<file path="src/rtl/mac_multiplex_stream.sv">
// mac_multiplex_stream
// Streaming precision-scalable SIMD MAC. The w (signed) and a (unsigned) operands
// are split into L = 2**mode lanes. The lane products are summed, and that sum is
// accumulated over acc_len samples. The group result is then presented on a
// valid/ready output.
// Pipeline: stage 1 registers the operands, stage 2 registers the lane-product
// sum, stage 3 holds the accumulator, and the FSM registers z/out_valid/ovf.
// Ports:
//   clk, rst             clock, synchronous active-high reset
//   config_aw            precision mode (clamped to MODE_NB-1), latched per group
//   acc_len              samples per group (0 acts as 1), latched per group
//   in_valid/in_ready    operand handshake
//   w, a                 packed lane operands
//   out_valid/out_ready  result handshake
//   z                    signed accumulated group result
//   ovf                  sticky signed-overflow flag for the group in z
//
// state | meaning
// IDLE  | waiting for the first sample of a group
// ACCUM | accepting the remaining samples of the group
// DRAIN | no accepts; waiting for the last sample to leave stage 3
// HOLD  | result presented, waiting for out_ready
module mac_multiplex_stream #(
   parameter int W_WIDTH         = 8,
   parameter int A_WIDTH         = 8,
   parameter int PLUS_WIDTH      = 4,
   parameter int MODE_NB         = 3,
   parameter int CONFIG_AW_WIDTH = 2,
   parameter int CNT_WIDTH       = 8
) (
   input  logic                                           clk,
   input  logic                                           rst,
   input  logic [CONFIG_AW_WIDTH-1:0]                     config_aw,
   input  logic [CNT_WIDTH-1:0]                           acc_len,
   input  logic                                           in_valid,
   output logic                                           in_ready,
   input  logic [W_WIDTH-1:0]                             w,
   input  logic [A_WIDTH-1:0]                             a,
   output logic                                           out_valid,
   input  logic                                           out_ready,
   output logic signed [W_WIDTH+A_WIDTH+PLUS_WIDTH-1:0]   z,
   output logic                                           ovf
);

   localparam int Z_WIDTH = W_WIDTH + A_WIDTH + PLUS_WIDTH;

   typedef enum logic [1:0] {IDLE, ACCUM, DRAIN, HOLD} state_t;
   state_t state;

   logic [CNT_WIDTH-1:0]       count, len_q, len_eff;
   logic [CONFIG_AW_WIDTH-1:0] mode_q, mode_eff;
   logic                       accept, acc_first, acc_last;
   logic [W_WIDTH-1:0]         w_s1;
   logic [A_WIDTH-1:0]         a_s1;
   logic                       s1_v, s1_first, s1_last;
   logic                       s2_v, s2_first, s2_last;
   logic                       s3_last;
   logic signed [Z_WIDTH-1:0]  p_s2, acc, acc_base, acc_sum;
   logic                       acc_ovf, add_ovf;
   logic signed [Z_WIDTH-1:0]  psum [MODE_NB];

   assign in_ready  = (state == IDLE || state == ACCUM) && !rst;
   assign accept    = in_valid & in_ready;
   assign len_eff   = (acc_len == '0) ? CNT_WIDTH'(1) : acc_len;
   assign mode_eff  = (int'(config_aw) >= MODE_NB) ? CONFIG_AW_WIDTH'(MODE_NB - 1) : config_aw;
   assign acc_first = (state == IDLE);
   assign acc_last  = (state == IDLE  && len_eff == CNT_WIDTH'(1)) ||
                      (state == ACCUM && count == len_q - 1'b1);

   // Stage 1: operand capture.
   always_ff @(posedge clk) begin
      if (rst) begin
         s1_v     <= 1'b0;
         s1_first <= 1'b0;
         s1_last  <= 1'b0;
         w_s1     <= '0;
         a_s1     <= '0;
      end else begin
         s1_v <= accept;
         if (accept) begin
            s1_first <= acc_first;
            s1_last  <= acc_last;
            w_s1     <= w;
            a_s1     <= a;
         end
      end
   end

   // One exact lane-product sum per mode. mode_q selects among them, and mode_q
   // is stable for the whole group.
   for (genvar m = 0; m < MODE_NB; m++) begin : g_mode
      localparam int L  = 1 << m;
      localparam int WL = W_WIDTH / L;
      localparam int AL = A_WIDTH / L;
      logic signed [Z_WIDTH-1:0] lane_sum;

      always_comb begin : comb_lanes
         logic signed [WL-1:0]    wl;
         logic signed [AL:0]      al;
         logic signed [WL+AL:0]   prod;
         lane_sum = '0;
         wl       = '0;
         al       = '0;
         prod     = '0;
         for (int i = 0; i < L; i++) begin
            wl       = w_s1[i*WL +: WL];
            al       = {1'b0, a_s1[i*AL +: AL]};
            prod     = wl * al;
            lane_sum = lane_sum + Z_WIDTH'(prod);
         end
      end

      assign psum[m] = lane_sum;
   end

   // Stage 2: registered product sum.
   always_ff @(posedge clk) begin
      if (rst) begin
         s2_v     <= 1'b0;
         s2_first <= 1'b0;
         s2_last  <= 1'b0;
         p_s2     <= '0;
      end else begin
         s2_v <= s1_v;
         if (s1_v) begin
            s2_first <= s1_first;
            s2_last  <= s1_last;
            p_s2     <= psum[mode_q];
         end
      end
   end

   // Stage 3: two's-complement wrapping accumulate with signed-overflow detect.
   assign acc_base = s2_first ? '0 : acc;
   assign acc_sum  = acc_base + p_s2;
   assign add_ovf  = (acc_base[Z_WIDTH-1] == p_s2[Z_WIDTH-1]) &&
                     (acc_sum[Z_WIDTH-1]  != acc_base[Z_WIDTH-1]);

   always_ff @(posedge clk) begin
      if (rst) begin
         acc     <= '0;
         acc_ovf <= 1'b0;
         s3_last <= 1'b0;
      end else begin
         s3_last <= s2_v & s2_last;
         if (s2_v) begin
            acc     <= acc_sum;
            acc_ovf <= (s2_first ? 1'b0 : acc_ovf) | add_ovf;
         end
      end
   end

   always_ff @(posedge clk) begin
      if (rst) begin
         state     <= IDLE;
         count     <= '0;
         len_q     <= '0;
         mode_q    <= '0;
         z         <= '0;
         out_valid <= 1'b0;
         ovf       <= 1'b0;
      end else begin
         case (state)
            IDLE: begin
               if (accept) begin
                  mode_q <= mode_eff;
                  len_q  <= len_eff;
                  count  <= CNT_WIDTH'(1);
                  ovf    <= 1'b0;
                  state  <= acc_last ? DRAIN : ACCUM;
               end
            end
            ACCUM: begin
               if (accept) begin
                  count <= count + 1'b1;
                  if (acc_last) state <= DRAIN;
               end
            end
            DRAIN: begin
               if (s3_last) begin
                  z         <= acc;
                  ovf       <= acc_ovf;
                  out_valid <= 1'b1;
                  state     <= HOLD;
               end
            end
            HOLD: begin
               if (out_ready) begin
                  out_valid <= 1'b0;
                  state     <= IDLE;
               end
            end
            default: state <= IDLE;
         endcase
      end
   end

endmodule
</file>
<file path="config.mk">
export PLATFORM = ihp-sg13g2
export DESIGN_NAME = mac_multiplex_stream
export DESIGN_NICKNAME = d
export VERILOG_FILES = /design/src/rtl/mac_multiplex_stream.sv
export SDC_FILE = /design/constraint.sdc
export NUM_CORES = 1
export LEC_CHECK = 0
export ABC_AREA = 0
export ABC_CLOCK_PERIOD_IN_PS = 3000
export BUFFER_PORTS_ARGS = -buffer_cell sg13g2_buf_2
export CAP_MARGIN = 20
export CORE_UTILIZATION = 50
export DETAILED_ROUTE_END_ITERATION = 12
export PLACE_DENSITY = 0.67
export SLEW_MARGIN = 20
export SYNTH_ARGS = -nofsm -noshare
export SYNTH_HDL_FRONTEND = slang
export SYNTH_SLANG_ARGS = --single-unit
</file>
<file path="constraint.sdc">
create_clock -name clk -period 3 [get_ports clk]
set_input_delay 0.15 -clock clk [delete_from_list [all_inputs] [get_ports clk]]
set_output_delay 0.15 -clock clk [all_outputs]
set_load 0.1 [all_outputs]
</file>
==> run metrics, run 1 <==
Final Instance Area 0.0223 mm^2; clk_skew 8.45 ps; Slew Limit Fails 0; Tcrit/Tclk final 94.0%; Ys Warns 1; Tightest Pin Transition 386 ps; Worst EP arrival 3000 ps; CTS tree built; Layout area overhead 8.77%; Synth Register Bits 102; routed vias/inst 6.01; Critical Path Start Type flop; GR peak layer Metal2; largest net degree at the start of global routing 17; worst slack, placed 17.6 ps; Metal3 global-route usage 15.5%; Worst path slowest cell or4_1; most common cell after layout, fill and taps aside nand2_1; WHS 24.9 ps; CP most frequent cell o21ai_1; RePlAce Congestion 0.501; final worst setup slack 181 ps; Tightest Hold Check Type in -> reg; Tapcells 0; first-pass GRT wire length 66,100 um; CTS sink count 102; ranking of synthesized cells by area dfrbpq_1 24%, nand2_1 9.1%, xnor2_1 8.8%; Setup CP Type reg -> reg; initial antenna violation count 0; largest family of logic cells by synthesized area simple AND/OR/NAND/NOR gates; Post-DRT Antenna Nets 0; status finished with violations; GRT Metal4 Usage 0.0232%; first-pass iteration count of the detailed router 5; IO Port Bufs 52; CP Capture Type flop; post-DR wirelength/cell 21.8 um; post-synthesis simple-gate area fraction 28.0%; max-capacitance violation count 0; clock-pin slew on the worst setup and hold paths 30 ps; Mapped Area 0.0205 mm^2; diode count 0; starting density of the core 50.7%; TNS Setup 0 ps; routing usage on Metal2 23.8%; buffers and inverters on the worst path 5; H-tree depth 4; max-fanout violation count 1; Skew-Pair Late Insertion Delay 300 ps; Cells after Synth 1,704; critical path's top delay family compound AO/OA/AOI/OAI gates; Final setup viols 0; die height 238 um; Power Density 172 mW/mm^2; Final min period 2820 ps; vias in the first global route 10,902; Synth area leader dfrbpq_1; final net count 1,917; crit path max fanout 8; failing checks fanout limit; area post-placement 0.0209 mm^2; Critical Path RT 3180 ps; mux share of post-synthesis cell area 1.15%; I/O pin total 53; Synth top area share 24.4%; Slew headroom 84.6%; final hold vios 0; crit-path max cell delay 230 ps; Std-Cell Rows 53; post-layout util 55.1%; Die Width 238 um; Die ar. 0.0564 mm^2; total grt overflow 0; sequential fraction of the synthesis area 24.4%; core area 0.0405 mm^2; Max Buffers Root-to-Sink 2; # DRC 0; Total Wirelength 41,300 um; most frequent cells in the layout 253 x nand2_1, 197 x o21ai_1, 163 x buf_1; P_leak 1220 nW; CTS buffer count 17; fraction of the mapped netlist area in compound gates 22.4%; post-synthesis xor/xnor area fraction 12.1%; CP Cell Sequence buf_4, buf_2, inv_2, o21ai_1, o21ai_1, o21ai_1, xor2_1, xnor2_1, buf_2, xnor2_1, xor2_1, a21o_1, a22oi_1, buf_2, or4_1, a21oi_1, nand3_1, nand4_1, and3_1, o21ai_1, a21oi_2; share of cells above drive strength 1 8.87%; Synth Flop Type dfrbpq_1; Root Buffer buf_8; peak supply drop 8860 uV; DRT iter0 DRCs 676; placed wire-length estimate 33,300 um; Unique masters post-synth 37; Tot GR Track Use 9.64%; DR vias 11,389; f_max 0.355 GHz; Syn Area/Cell 12.0 um^2
sequential cells by signal (all words and copies together) (netlist names):
register and cells:
acc 20, z 20, p_s2 16, a_s1 8, count 8, g_mode.comb_lanes.wl 8
len_q 8, mode_q 2, state 2, acc_ovf 1, out_valid 1, ovf 1
s1_first 1, s1_last 1, s1_v 1, s2_first 1, s2_last 1, s2_v 1
s3_last 1
through the flow:
step,instances,power [W]
after floorplan,1805,0.00246
after global placement,1823,0.00255
after detailed placement,1823,0.00257
after CTS,1858,0.00383
after global routing,1895,0.00399
final,1895,0.00384
timing repair:
item | 4_1_cts | 5_1_grt
resized for setup | 1 | 36
endpoints found under the hold margin | 8 | 0
endpoints found under the setup margin | 1 | 16
pin swaps | 0 | 27
hold buffers | 8 | 0
setup buffers | 0 | 37
cell families after synthesis:
family / Yosys count
AND/OR/NAND/NOR: 688
AO/OA/AOI/OAI: 464
buffers and inverters: 265
XOR/XNOR: 171
flip-flops: 102
multiplexers: 13
other: 1
power by group:
| part | switching [W] | internal [W] |
|---|---|---|
| Combinational | 0.000393 | 0.000275 |
| Sequential | 0.0000377 | 0.00189 |
| Clock | 0.000435 | 0.000809 |
path summary, 6_finish.rpt:
path	slack (ps)	depth (start not counted)	endpoint	start
worst max-delay path	180	21	p_s2[14]	g_mode[0].comb_lanes.wl[7]
worst min register to register	290	1	s3_last	s2_last
worst max register to register	180	21	p_s2[14]	g_mode[0].comb_lanes.wl[7]
worst min-delay path	20	3	a_s1[7]	a[7]
layer usage:
metal   vias to the layer above  part of all wire, %  wire length, um
Metal3                      323                   44            18000
Metal1                     5985                    -                -
Metal2                     5078                   52            21400
Metal5                        -               0.0073                3
Metal4                        3                  4.3             1780
final cells by class:
class                           instances  area, um^2
Inverter                               62         341
Tie cell                              102         740
Clock buffer                           17         749
Clock inverter                         10        54.4
Fill cell                            2419       18200
Sequential cell                       102        5010
Timing Repair Buffer                  266        2310
Multi-Input combinational cell       1336       13100
worst reg2reg max path: cells and delay by family, from the launching register on:
kind                   cells  stage delay, ps
AO/OA/AOI/OAI              8             720
XOR/XNOR                   4             590
buffers and inverters      5             630
flip-flops                 1             220
AND/OR/NAND/NOR            4             540
Yosys cell counts (28+ instances only):
| master | count |
|---|---|
| a21o_1 | 28 |
| a21oi_1 | 153 |
| a22oi_1 | 49 |
| and2_1 | 42 |
| buf_1 | 124 |
| buf_2 | 39 |
| dfrbpq_1 | 102 |
| inv_1 | 60 |
| nand2_1 | 257 |
| nand2b_1 | 44 |
| nand3_1 | 32 |
| nor2_1 | 138 |
| nor2b_1 | 40 |
| nor3_1 | 35 |
| o21ai_1 | 197 |
| or2_1 | 28 |
| xnor2_1 | 125 |
| xor2_1 | 46 |
Note: power is estimated with default switching activity, not from simulation.
==> run 2, diff against run 1 <==
SETUP_SLACK_MARGIN = 0.2   (was default)
==> run 2 against run 1 <==
Net effect: the flow still finishes with violations (fanout limit); fmax grew 0.94%; first-iteration DRC count grew 11%; combinational power grew 12%; clock-buffer cell count is the same; clock skew is essentially flat; die area is the same; via count grew 5.3%; sequential power is essentially flat; critical endpoint unchanged; highest routed layer unchanged.
==> run metrics, run 2 (synthesis gave the netlist of run 1 again) <==
post-DR wirelength/cell 21.4 um (was 21.8 um); placed wire-length estimate 33,300 um (unchanged); CTS buffer count 17 (unchanged); core area 0.0405 mm^2 (unchanged); worst slack, placed 17.6 ps (unchanged); Tapcells 0 (unchanged); most common cell after layout, fill and taps aside buf_1 (was nand2_1); Final min period 2790 ps (was 2820 ps); status finished with violations (unchanged); WL Metal3 18,400 um (was 18,000 um); final net count 2,047 (was 1,917); Tightest Hold Check Type in -> reg (unchanged); Switching Share 22.8% (was 22.5%); CP Cell Sequence buf_2, a22oi_1, o21ai_1, buf_2, or3_1, a221oi_1, and2_1, or4_1, xnor2_1, xnor2_1, buf_1, buf_1, nand2_1, o21ai_1, buf_2, o21ai_1, and3_1, o21ai_1, nand4_1, and3_1, o21ai_1, a21oi_2 (was buf_4, buf_2, inv_2, o21ai_1, o21ai_1, o21ai_1, xor2_1, xnor2_1, buf_2, xnor2_1, xor2_1, a21o_1, a22oi_1, buf_2, or4_1, a21oi_1, nand3_1, nand4_1, and3_1, o21ai_1, a21oi_2); NetSw 0.000894 W (was 0.000866 W); multi-input logic area 0.0132 mm^2 (was 0.0131 mm^2); crit-path max cell delay 210 ps (was 230 ps); diode count 0 (unchanged); Tcrit/Tclk final 93.1% (was 94.0%); fill count 2,351 (was 2,419); H-tree depth 4 (unchanged); RePlAce Congestion 0.501 (unchanged); Placed Cells incl. Taps 1,823 (unchanged); Slew Limit Fails 0 (unchanged); Die ar. 0.0564 mm^2 (unchanged); Largest regs acc (20), z (20), p_s2 (16) (unchanged); I/O pin total 53 (unchanged); Tot GR Track Use 9.70% (was 9.64%); DR WL Metal4 2000 um (was 1780 um); vias in the first global route 10,971 (was 10,902); Std-Cell Rows 53 (unchanged); internal power 0.00303 W (was 0.00298 W); f_max 0.358 GHz (was 0.355 GHz); CP Capture Type flop (unchanged); DRT iter0 DRCs 751 (was 676); share of cells above drive strength 1 11.7% (was 8.87%); final hold vios 0 (unchanged); first-pass GRT wire length 66,600 um (was 66,100 um); Design Power 0.00392 W (was 0.00384 W); Power Density 166 mW/mm^2 (was 172 mW/mm^2); most frequent cells in the layout 265 x buf_1, 239 x nand2_1, 197 x o21ai_1 (was 253 x nand2_1, 197 x o21ai_1, 163 x buf_1); final worst setup slack 208 ps (was 181 ps); Worst path slowest cell dfrbpq_2 (was or4_1); Slew headroom 85.2% (was 84.6%); crit path max fanout 6 (was 8); IO Port Bufs 52 (unchanged); initial antenna violation count 0 (unchanged); CP most frequent cell o21ai_1 (unchanged); largest net degree at the start of global routing 17 (unchanged); routed vias/inst 5.92 (was 6.01); TNS Setup 0 ps (unchanged); peak supply drop 8840 uV (was 8860 uV); buffers and inverters on the worst path 5 (unchanged); Final setup viols 0 (unchanged); Logic pwr share 19.0% (was 17.4%); Die Width 238 um (unchanged); critical path's top delay family compound AO/OA/AOI/OAI gates (unchanged); clk_skew 8.58 ps (was 8.45 ps); P_leak 1160 nW (was 1220 nW); share of power burned in registers 49.2% (was 50.2%); DR vias 11,995 (was 11,389); max-capacitance violation count 0 (unchanged); Critical Path RT 3190 ps (was 3180 ps); clock-pin slew on the worst setup and hold paths 30 ps (about the same); unrepaired setup endpoints after global routing yes; Worst EP arrival 2980 ps (was 3000 ps); total grt overflow 0 (unchanged); max-fanout violation count 1 (unchanged); starting density of the core 50.7% (unchanged); Metal2 WL 22,900 um (was 21,400 um); CTS sink count 102 (unchanged); # DRC 0 (unchanged); Clk pwr share 31.7% (was 32.4%); Layout area overhead 15.5% (was 8.77%); Setup CP Type reg -> reg (unchanged); area occupied by registers 0.00503 mm^2 (was 0.00501 mm^2); Tightest Pin Transition 370 ps (was 386 ps); Non-Filler Instances 2,025 (was 1,895); Skew-Pair Late Insertion Delay 300 ps (about the same); Post-DRT Antenna Nets 0 (unchanged); Critical Path Start Type flop (unchanged); CTS tree built (unchanged); Max Buffers Root-to-Sink 2 (unchanged); die height 238 um (unchanged); Root Buffer buf_8 (unchanged); failing checks fanout limit (unchanged); first-pass iteration count of the detailed router 5 (unchanged); Total Wirelength 43,400 um (was 41,300 um)
## run 2: cell count changes in the layout (fill, tap and decap cells not counted), sizes merged
cell / before / now
buf: 275 / 405
## run 2: layer usage
layer	global-route usage (%)	part of all wire (%)
Metal2	24.1	53
Metal4	0.0232	4.6
Metal3	15.5	43
Metal5	0	0.12
## run 2: path summary, 6_finish.rpt
check                             start       end  slack (ps)  depth (start not counted)
worst min-delay path               a[7]   a_s1[7]          30                          3
worst max-delay path            a_s1[2]  p_s2[14]         210                         22
worst min register to register  s2_last   s3_last         290                          1
worst max register to register  a_s1[2]  p_s2[14]         210                         22
## run 2: cell type report
class	instances	share of cell area, %
clock buffers	17	3.16
clock inverters	10	0.230
inverters	62	1.46
multi-input cells	1336	55.9
flip-flops and latches	102	21.2
tie cells	102	3.13
repair buffers	396	14.9
## run 2: per-stage QoR
stage	hold WS, ps	area (um^2)	utilization, %
4_1_cts	1.73	22100	54.6
6_report	25.6	23700	58.5
5_1_grt	3.45	23700	58.5
3_3_place_gp	279	20900	51.7
2_1_floorplan	232	21300	-
3_5_place_dp	289	20900	51.7
## run 2: worst min-delay path, stage by stage
cell and delay, ps:
buf_2 60, nand2_1 30, a21oi_1 50
## run 2: power by group through the flow
stage	sequential [W]	clock (W)	combinational (W)
final	0.00193	0.00125	0.000746
after global routing	0.00194	0.00132	0.000818
after CTS	0.00193	0.00127	0.000641
after detailed placement	0.00195	0	0.000620
after global placement	0.00194	0	0.000610
after floorplan	0.00191	0	0.000545
## run 2: what timing repair did
item	4_1_cts	5_1_grt
endpoints found under the setup margin	16	18
hold endpoints to repair	8	0
hold buffers	8	0
gates cloned	0	0
pin swaps	17	112
resized for setup	20	109
setup buffers	19	148
